## src/rtl/addsub_arbiter.sv

```systemverilog
// Round-robin arbiter sharing one registered add/subtract unit among NREQ requesters.
// One operation in flight at a time. Results return on a single tagged response channel.
module addsub_arbiter #(
    parameter int WIDTH = 8,
    parameter int NREQ  = 4
) (
    input  logic                    clk,
    input  logic                    rst,
    input  logic [NREQ-1:0]         req_valid,
    output logic [NREQ-1:0]         req_ready,
    input  logic [NREQ*WIDTH-1:0]   req_a,
    input  logic [NREQ*WIDTH-1:0]   req_b,
    input  logic [NREQ-1:0]         req_op,
    output logic                    rsp_valid,
    input  logic                    rsp_ready,
    output logic [$clog2(NREQ)-1:0] rsp_id,
    output logic [WIDTH-1:0]        rsp_result,
    output logic                    rsp_carry,
    output logic [15:0]             ops_done
);
    localparam int IDW = $clog2(NREQ);

    typedef enum logic [1:0] {IDLE, CALC, RESP} state_t;

    state_t           state;
    logic [IDW-1:0]   ptr;
    logic [IDW-1:0]   lat_id;
    logic [WIDTH-1:0] lat_a;
    logic [WIDTH-1:0] lat_b;
    logic             lat_op;
    logic             grant_any;
    logic [IDW-1:0]   grant_idx;
    logic [WIDTH:0]   arith;

    // Requester index offset positions above base, wrapping modulo NREQ.
    function automatic logic [IDW-1:0] rr_index(input logic [IDW-1:0] base, input int unsigned offset);
        int unsigned pos;
        pos = 32'(base) + offset;
        return IDW'(pos % NREQ);
    endfunction

    always_comb begin
        // NOTE: every variable gets a default before the search loop so no latch is inferred.
        grant_any = 1'b0;
        grant_idx = '0;
        for (int k = 0; k < NREQ; k++) begin
            if (!grant_any && req_valid[rr_index(ptr, k)]) begin
                grant_any = 1'b1;
                grant_idx = rr_index(ptr, k);
            end
        end
    end

    // Accept depends only on state and req_valid, never on the response side.
    always_comb begin
        req_ready = '0;
        if (!rst && state == IDLE && grant_any) begin
            req_ready[grant_idx] = 1'b1;
        end
    end

    // The top bit of the WIDTH+1 result is carry-out for add and borrow for subtract.
    always_comb begin
        if (lat_op) begin
            arith = {1'b0, lat_a} - {1'b0, lat_b};
        end else begin
            arith = {1'b0, lat_a} + {1'b0, lat_b};
        end
    end

    // NOTE: sequential state uses non-blocking assignments so every register samples pre-edge values.
    always_ff @(posedge clk) begin
        if (rst) begin
            state      <= IDLE;
            ptr        <= '0;
            lat_id     <= '0;
            lat_a      <= '0;
            lat_b      <= '0;
            lat_op     <= 1'b0;
            rsp_valid  <= 1'b0;
            rsp_id     <= '0;
            rsp_result <= '0;
            rsp_carry  <= 1'b0;
            ops_done   <= '0;
        end else begin
            case (state)
                IDLE: begin
                    if (grant_any) begin
                        lat_a  <= req_a[grant_idx*WIDTH +: WIDTH];
                        lat_b  <= req_b[grant_idx*WIDTH +: WIDTH];
                        lat_op <= req_op[grant_idx];
                        lat_id <= grant_idx;
                        ptr    <= rr_index(grant_idx, 1);
                        state  <= CALC;
                    end
                end
                CALC: begin
                    {rsp_carry, rsp_result} <= arith;
                    rsp_id    <= lat_id;
                    rsp_valid <= 1'b1;
                    state     <= RESP;
                end
                RESP: begin
                    if (rsp_ready) begin
                        rsp_valid <= 1'b0;
                        ops_done  <= ops_done + 16'd1;
                        state     <= IDLE;
                    end
                end
                default: state <= IDLE;
            endcase
        end
    end
endmodule

```

## config.mk

```make
export PLATFORM = ihp-sg13g2
export DESIGN_NAME = addsub_arbiter
export DESIGN_NICKNAME = d
export VERILOG_FILES = /design/src/rtl/addsub_arbiter.sv
export SDC_FILE = /design/constraint.sdc
export NUM_CORES = 1
export LEC_CHECK = 0
export ABC_CLOCK_PERIOD_IN_PS = 1900
export BUFFER_PORTS_ARGS = -buffer_cell sg13g2_buf_2
export CAP_MARGIN = 20
export CORE_ASPECT_RATIO = 1.75
export CORE_MARGIN = 22
export CORE_UTILIZATION = 55
export DETAILED_ROUTE_END_ITERATION = 8
export PLACE_DENSITY = 0.9
export REMOVE_ABC_BUFFERS = 1
export SYNTH_ARGS = -nofsm -noshare
export SYNTH_HDL_FRONTEND = slang
export SYNTH_SLANG_ARGS = --single-unit
```

## constraint.sdc

```tcl
create_clock -name clk -period 1.9 [get_ports clk]
set_clock_uncertainty 0.1 [all_clocks]
set_input_delay 0.19 -clock clk [delete_from_list [all_inputs] [get_ports clk]]
set_output_delay 0.19 -clock clk [all_outputs]
set_load 0.01 [all_outputs]
```

==> results by group, run 1 <==
Yosys
  • Top cells by area, synth: dfrbpq_1, mux4_1, nand2_1
  • Library cells used by synthesis: 33
  • Synthesized instance count: 416
  • Seq/Total Area, Yosys: 38.2%
  • Syn Area/Cell: 15.7 um2
  • Yosys top cell by area: dfrbpq_1
  • Fraction of synthesized cell area taken by the top area cell type: 38.2%
  • Most frequent cells after synthesis: dfrbpq_1, nand2_1, nor2_1, a21oi_1, buf_1
  • Most common cell in the netlist: dfrbpq_1
  • Cell Area, Synth: 6540 um2
  • FF+latch count, synth: 51
  • Main synth FF type: dfrbpq_1
  • Yosys warns: 1

Timing
  • Fin Setup TNS: 0 ns
  • Max-fanout violation count: 0
  • Max-slew violation total from the final report: 0
  • Tmin final: 1.81 ns
  • Final-report setup violation count: 0
  • Max transition margin: 80.3%
  • Crit share post-route: 95.1%
  • Fmax achieved: 554 MHz
  • Worst Tran Pin Value: 0.493 ns
  • Final Hold Viols: 0

Pwr
  • Switching Fraction: 25.6%
  • Power density cells: 421 nW/um2
  • Leak: 260 nW
  • Sw Pwr: 0.871 mW
  • VDD IR max: 4.63 mV
  • Power Internal: 2.53 mW
  • Seq pwr share: 49.6%
  • Gate power share: 32.2%
  • Clock Power Share: 18.2%

Setup path
  • R2r endpoint: rsp_result[7]
  • CP max FO: 8
  • Reg2reg path depth: 9
  • Slowest stage delay, CP: 0.29 ns
  • Startpoint types: flip-flop
  • R2R Setup Slk: 0.09 ns
  • Crit. End Element: flip-flop
  • Worst reg2reg path startpoint: lat_b[1]
  • CP max-delay cell: or4_1
  • Critical Path RT: 1.84 ns
  • Critical path class: reg -> reg
  • Crit-path cells: or4_1 -> and2_1 -> nor4_1 -> nand3_1 -> a21o_1 -> nand4_1 -> buf_4 -> mux4_1 -> a221oi_1
  • Arrival @ worst endpoint: 1.75 ns

Finish
  • Finished Layout Cells: 593
  • Share of cells above drive strength 1: 21.1%
  • Post-Route Utilization: 70.3%
  • Area growth syn-to-layout: 23.4%
  • Nets@finish: 665
  • ANT cells: 0

Hold path
  • Min-delay src: rst
  • Hold Path Class: in -> reg
  • WHS Endpoint: rsp_result[7]
  • Hold depth: 2

Clock tree
  • Clock slew at reported path FFs: 0.03 ns
  • Post-CTS Setup Inserts: 0
  • Post-cts sizing count: 0
  • CTS tree: built
  • Worst-Skew Late Latency: 0.18 ns
  • CTS Hold Bufs: 0
  • CTS buffer count: 9
  • Clock buffer depth: 2
  • H-tree depth: 3
  • Clock Sinks: 51
  • Root Driver: buf_8

Floorplan
  • Tap cells: 0
  • Die width: 126 um
  • Site row count: 37
  • Core box area: 11500 um2
  • Starting Density: 57.0%
  • Num ports: 107
  • Die Ht: 188 um
  • Die ar.: 23800 um2

GRT
  • Largest net degree at the start of global routing: 9
  • Total GRT Usage: 7.74%
  • Total gr overflow: 0
  • Global-route wire length before repair: 20800 um
  • Initial antenna violation count: 0
  • Vias in the first global route: 3264

Drt
  • Routed Antenna Nets: 0
  • DR vias/cell: 5.63
  • DR pass1 iterations: 4
  • Vias post-DR: 3338
  • DRT iter0 DRCs: 217
  • Routed WL per cell: 22.5 um
  • WL Metal4: 416 um
  • Post-Route WL: 13300 um
  • Drt drc: 0
  • Routed wl Metal3: 5260 um
  • Metal2 Wirelength: 7680 um

Placed design
  • Placed Cells incl. Taps: 578
  • Detailed Place HPWL: 11200 um
  • GPL Wtd Cong: 0.587
  • IO buf count: 106

Outcome
  • Status: finished clean

Run
  • Max-cap viol count: 0
## kinds of logic (layout without fill, tap and decap cells)
| kind of cell | count (synthesis) | in the layout | synth area share (%) |
|---|---|---|---|
| other | 1 | 51 | 0.111 |
| flip-flops | 51 | 51 | 38.2 |
| AO/OA/AOI/OAI | 71 | 71 | 10.8 |
| AND/OR/NAND/NOR | 185 | 185 | 25.0 |
| buffers and inverters | 55 | 182 | 7.66 |
| multiplexers | 18 | 18 | 10.5 |
| XOR/XNOR | 35 | 35 | 7.77 |
## state kept, by name, summed over array words and instances, names as in the netlist
name	count
rsp_carry	1
ops_done	16
rsp_valid	1
ptr	2
lat_b	8
rsp_id	2
lat_id	2
lat_a	8
rsp_result	8
state	2
lat_op	1
## stage by stage
| step | power (mW) | cell area (um2) | worst slack (ns) | hold WS (ns) |
|---|---|---|---|---|
| after floorplan | 2.48 | 6510 | -0.253 | 0.143 |
| after global placement | 2.73 | 7820 | 0.185 | 0.180 |
| after detailed placement | 2.77 | 7820 | 0.102 | 0.187 |
| after CTS | 3.40 | 8060 | 0.0940 | 0.129 |
| after global routing | 3.56 | 8070 | -0.00230 | 0.137 |
| final | 3.40 | 8070 | 0.0933 | 0.134 |
## critical path: cells and delay by family, from the launching register on
kind	cells	cell delay (ns)
and+or+nand+nor	5	0.84
AOI/OAI and AO/OA	2	0.26
DFF	1	0.24
muxes	1	0.13
buffers and inverters	1	0.11
## power groups by stage
stage	logic, mW	registers, mW	clock network, mW
4_1_cts	1.08	1.68	0.639
3_5_place_dp	1.07	1.70	0
2_1_floorplan	0.777	1.71	0
3_3_place_gp	1.03	1.69	0
6_report	1.10	1.69	0.620
5_1_grt	1.20	1.70	0.669
## layout make-up
cell class / instances / area [um2]
Multi-Input combinational cell: 309 / 3530
Fill cell: 562 / 3410
Sequential cell: 51 / 2500
Timing Repair Buffer: 148 / 1320
Tie cell: 51 / 370
Clock buffer: 9 / 212
Inverter: 20 / 109
Clock inverter: 5 / 27.2
## cells in the final DEF (no fill, tap or decap), types with 3 or more instances in the layout
master,n
nor2_1,49
nand2b_1,5
a22oi_1,6
nor3_1,15
buf_1,35
a221oi_1,7
inv_1,25
nand4_1,5
buf_2,109
nand2_1,49
or2_1,3
o21ai_1,20
mux4_1,18
buf_8,11
or3_1,5
xor2_1,11
a21oi_1,34
nand3b_1,5
nand3_1,9
tiehi,51
dfrbpq_1,51
and3_1,6
xnor2_1,24
a21o_1,4
or4_1,3
and2_1,9
nor2b_1,8
nor4_1,9
## worst max-delay path by stage
| stage | startpoint | cells past startpoint | slack [ns] | to |
|---|---|---|---|---|
| 6_report | lat_b[1] | 9 | 0.09 | rsp_result[7] |
| 5_1_grt | lat_b[1] | 9 | -0.002 | rsp_result[7] |
| 4_1_cts | lat_b[1] | 8 | 0.09 | rsp_result[7] |
| 3_5_place_dp | lat_b[1] | 8 | 0.10 | rsp_result[7] |
| 3_3_place_gp | lat_b[1] | 8 | 0.18 | rsp_carry |
| 2_1_floorplan | ptr[0] | 6 | -0.25 | lat_a[3] |
## metal layers
metal / part of all wire (%) / global-route usage [%] / up-vias
Metal3: 39 / 10.9 / 77
Metal4: 3.1 / 0 / 0
Metal1: - / - / 1806
Metal2: 58 / 21.3 / 1455
Metal5: 0 / 0 / -
No activity file was read; power rests on OpenSTA's default activity.
==> run 2, diff against run 1 <==
CELL_PAD_IN_SITES_DETAIL_PLACEMENT = 2   (was default)
CELL_PAD_IN_SITES_GLOBAL_PLACEMENT = 2   (was default)
CORE_UTILIZATION = 35   (was 55)
==> results by group, run 2 (synthesis gave the netlist of run 1 again) <==
Clock tree
  • CTS Hold Bufs: 0
  • Clock buffer depth: 2
  • CTS buffer count: 9
  • CTS tree: built
  • Worst-Skew Late Latency: 0.18 ns
  • H-tree depth: 3
  • Clock slew at reported path FFs: 0.03 ns
  • Clock Sinks: 51
  • Root Driver: buf_8

Setup path
  • Worst reg2reg path startpoint: lat_op
  • Critical Path RT: 1.84 ns
  • Arrival @ worst endpoint: 1.77 ns
  • Critical path class: reg -> reg
  • R2R Setup Slk: 0.06 ns
  • CP max FO: 7
  • Crit-path cells: nand2_1 -> a21oi_1 -> a221oi_1 -> a221oi_1 -> a21o_1 -> nand4_1 -> buf_2 -> mux4_1 -> a221oi_1
  • Crit. End Element: flip-flop
  • CP most frequent cell: a221oi_1
  • CP max-delay cell: a221oi_1
  • Buf+Inv Stages, Crit Path: 1
  • Startpoint types: flip-flop
  • Critical path origin: lat_op
  • Delay-heaviest family, CP: compound AO/OA/AOI/OAI gates
  • Slowest stage delay, CP: 0.27 ns

Placed design
  • IO buf count: 106
  • Placed Cells incl. Taps: 581
  • Place WS: 0.0633 ns
  • Detailed Place HPWL: 14900 um
  • GPL Wtd Cong: 0.583

Pwr
  • Gate power share: 33.5%
  • Clock Power Share: 18.3%
  • Sw Pwr: 0.980 mW
  • VDD IR max: 6.76 mV
  • Total power: 3.52 mW
  • Leak: 653 nW
  • Power density cells: 433 nW/um2
  • Power Internal: 2.53 mW
  • Seq pwr share: 48.1%
  • Switching Fraction: 27.9%

Drt
  • Vias post-DR: 3482
  • Post-Route WL: 17900 um
  • Routed WL per cell: 29.8 um
  • DR pass1 iterations: 5
  • DRT iter0 DRCs: 137
  • Routed Antenna Nets: 0
  • Drt drc: 0
  • DR vias/cell: 5.81

Timing
  • Crit share post-route: 96.6%
  • Worst Tran Pin Value: 0.567 ns
  • Worst Slack Setup Final: 0.0640 ns
  • Final-report setup violation count: 0
  • Max transition margin: 77.4%
  • Fin Setup TNS: 0 ns
  • RSZ-0062 raised after global routing: yes
  • Fmax achieved: 545 MHz
  • Final Hold Viols: 0
  • Max-fanout violation count: 0
  • Max-slew violation total from the final report: 0
  • Tmin final: 1.84 ns
  • Hold WS: 0.109 ns

Floorplan
  • Num ports: 107
  • Die ar.: 33100 um2
  • Die width: 147 um
  • Tap cells: 0
  • Starting Density: 35.7%
  • Site row count: 47
  • Die Ht: 225 um
  • Core box area: 18300 um2

Finish
  • ANT cells: 0
  • Finished Layout Cells: 599
  • Nets@finish: 671
  • Leading cell type in the layout, fill and taps excluded: buf_2
  • Share of cells above drive strength 1: 21.5%
  • Commonest cells after routing, fill and taps aside: buf_2, tiehi, dfrbpq_1
  • Largest register FFs: 16
  • Area growth syn-to-layout: 24.0%
  • Register with the most flip-flops: ops_done

Hold path
  • Min-delay src: rst
  • Hold Path Class: in -> reg

Run
  • Max-cap viol count: 0

GRT
  • Largest net degree at the start of global routing: 9
  • Initial antenna violation count: 0
  • Vias in the first global route: 3621
  • Global-route wire length before repair: 27300 um
  • Total gr overflow: 0
  • Total GRT Usage: 7.50%

Outcome
  • Status: finished clean
[run 2: layout make-up]
class                           instances  area [um2]
Clock buffer                            9         212
Sequential cell                        51        2500
Fill cell                            1278       10200
Tie cell                               51         370
Clock inverter                          5        27.2
Inverter                               20         109
Timing Repair Buffer                  154        1340
Multi-Input combinational cell        309        3560
[run 2: per-layer routing]
metal | wire, um | vias up | GRT usage (%)
Metal5 | 0 | - | 0
Metal4 | 501 | 0 | 0.0689
Metal3 | 6630 | 63 | 9.51
Metal2 | 10700 | 1601 | 21.9
Metal1 | - | 1818 | -
[run 2: final timing paths]
kind	to	depth (start not counted)
max	rsp_result[7]	9
min reg2reg	rsp_result[6]	2
min	lat_a[4]	2
max reg2reg	rsp_result[7]	9
[run 2: metrics by stage]
stage               instance area [um2]  util [%]
global route                       8110      44.3
CTS                                8060      43.9
global placement                   7820      42.6
finish                             8110      44.3
floorplan                          6510         -
detailed placement                 7820      42.6
[run 2: timing repair]
item                       CTS  global route
setup buffers                0             4
setup endpoints to repair    0             6
hold endpoints to repair     0             0
resized for setup            0             4
[run 2: power groups by stage]
stage          combinational, mW  sequential (mW)  clock, mW
4_1_cts                     1.15             1.69      0.664
5_1_grt                     1.30             1.70      0.704
3_3_place_gp                1.09             1.70          0
3_5_place_dp                1.14             1.71          0
2_1_floorplan              0.777             1.71          0
6_report                    1.18             1.69      0.644
==> run 3, diff against run 2 <==
ABC_CLOCK_PERIOD_IN_PS = 1500   (was 1900)
CORE_ASPECT_RATIO = 2   (was 1.75)
CORE_UTILIZATION = 31   (was 35)
PLACE_DENSITY = 0.85   (was 0.9)
clock period = 1.5 ns   (was 1.9 ns; I/O delays follow)
==> results by group, run 3 (synthesis gave the netlist of run 1 again) <==
Outcome
  • Status: complete, but fails checks
  • Failing checks: setup timing

Timing
  • Max-slew violation total from the final report: 0
  • Max-fanout violation count: 0
  • Fin Setup TNS: -0.766 ns
  • Hold WS: 0.0791 ns
  • Worst Tran Pin Value: 0.337 ns
  • Final-report setup violation count: 6
  • Max transition margin: 86.6%
  • Worst Slack Setup Final: -0.196 ns
  • Fmax achieved: 590 MHz
  • RSZ-0062 raised after global routing: yes
  • Final Hold Viols: 0
  • Crit share post-route: 113%
  • Tmin final: 1.70 ns

Finish
  • Area growth syn-to-layout: 35.1%
  • Register with the most flip-flops: ops_done
  • Leading cell type in the layout, fill and taps excluded: buf_2
  • ANT cells: 0
  • Largest register FFs: 16
  • Nets@finish: 733
  • Finished Layout Cells: 661
  • Commonest cells after routing, fill and taps aside: buf_2, buf_1, tiehi
  • Share of cells above drive strength 1: 27.5%

Clock tree
  • Root Driver: buf_8
  • Worst-Skew Late Latency: 0.18 ns
  • CTS buffer count: 9
  • Clock slew at reported path FFs: 0.03 ns
  • CTS tree: built
  • H-tree depth: 3
  • Clock Sinks: 51
  • Clock buffer depth: 2

Drt
  • Vias post-DR: 3749
  • DRT iter0 DRCs: 205
  • Post-Route WL: 19300 um
  • DR vias/cell: 5.67
  • Drt drc: 0
  • DR pass1 iterations: 4
  • Routed WL per cell: 29.3 um
  • Routed Antenna Nets: 0

Setup path
  • Worst reg2reg path startpoint: lat_b[3]
  • Arrival @ worst endpoint: 1.63 ns
  • Crit. End Element: flip-flop
  • CP max-delay cell: or4_1
  • CP max FO: 4
  • Reg2reg path depth: 9
  • Crit-path cells: or4_1 -> and2_1 -> nor4_2 -> nand3_1 -> a21o_1 -> nand4_1 -> buf_2 -> mux4_1 -> a221oi_1
  • Startpoint types: flip-flop
  • Critical path class: reg -> reg
  • R2R Setup Slk: -0.20 ns
  • R2r endpoint: rsp_result[7]
  • Critical path origin: lat_b[3]
  • Slowest stage delay, CP: 0.25 ns
  • Critical Path RT: 1.43 ns

GRT
  • Vias in the first global route: 3966
  • Global-route wire length before repair: 29100 um
  • Initial antenna violation count: 0
  • Total GRT Usage: 7.25%
  • Total gr overflow: 0
  • Largest net degree at the start of global routing: 9

Floorplan
  • Die Ht: 249 um
  • Die ar.: 36600 um2
  • Starting Density: 31.3%
  • Core box area: 20900 um2
  • Num ports: 107
  • Tap cells: 0
  • Die width: 147 um
  • Site row count: 54

Hold path
  • Hold Path Class: in -> reg
  • Hold depth: 2
  • Min-delay src: rst
  • WHS Endpoint: rsp_result[7]

Pwr
  • VDD IR max: 15.6 mV
  • Power density cells: 532 nW/um2
  • Leak: 775 nW
  • Total power: 4.70 mW

Placed design
  • Place WS: -0.270 ns
  • GPL Wtd Cong: 0.610
  • Detailed Place HPWL: 15600 um
  • IO buf count: 106
  • Placed Cells incl. Taps: 627

Run
  • Max-cap viol count: 0
run 3: cell count changes in the layout (fill, tap and decap cells not counted), sizes merged:
cell | previous run | this run
buf | 163 | 225
run 3: power by group:
part           internal [mW]  total [mW]  switching [mW]
combinational          0.877        1.75           0.872
sequential              2.05        2.14          0.0920
clock                  0.452       0.810           0.357
run 3: cell type report:
type,instances,area (um2)
multi-input combinational,309,3680
timing repair buffer,216,1920
sequential,51,2510
tie,51,370
inverter,20,116
clock buffer,9,212
fill,1460,12000
clock inverter,5,27.2
run 3: per-layer routing:
metal,global-route usage [%],vias to the layer above,wire (um)
Metal5,0,-,0
Metal3,9.39,83,7230
Metal4,0.243,0,622
Metal2,20.9,1728,11500
Metal1,-,1938,-
run 3: per-stage QoR:
stage | area [um2] | util [%]
after CTS | 8690 | 41.7
after global placement | 8200 | 39.3
after floorplan | 6510 | -
after global routing | 8840 | 42.3
final | 8840 | 42.3
after detailed placement | 8200 | 39.3
run 3: how the worst max path moves through the flow:
stage                          to  slack (ns)
global placement    rsp_result[7]       -0.16
global route        rsp_result[7]       -0.31
finish              rsp_result[7]       -0.20
CTS                 rsp_result[7]       -0.16
floorplan                lat_a[3]       -0.65
detailed placement  rsp_result[7]       -0.27
run 3: what timing repair did:
item,4_1_cts,5_1_grt
setup buffers,14,8
pin swaps,18,18
setup endpoints to repair,16,33
hold buffers,0,0
gates resized for setup,24,28
run 3: worst max-delay path, delay by kind of cell (launching register included):
kind | cells | cell delay (ns)
multiplexers | 1 | 0.13
AO/OA/AOI/OAI | 2 | 0.27
buffers and inverters | 1 | 0.10
AND/OR/NAND/NOR | 5 | 0.74
flip-flops | 1 | 0.20
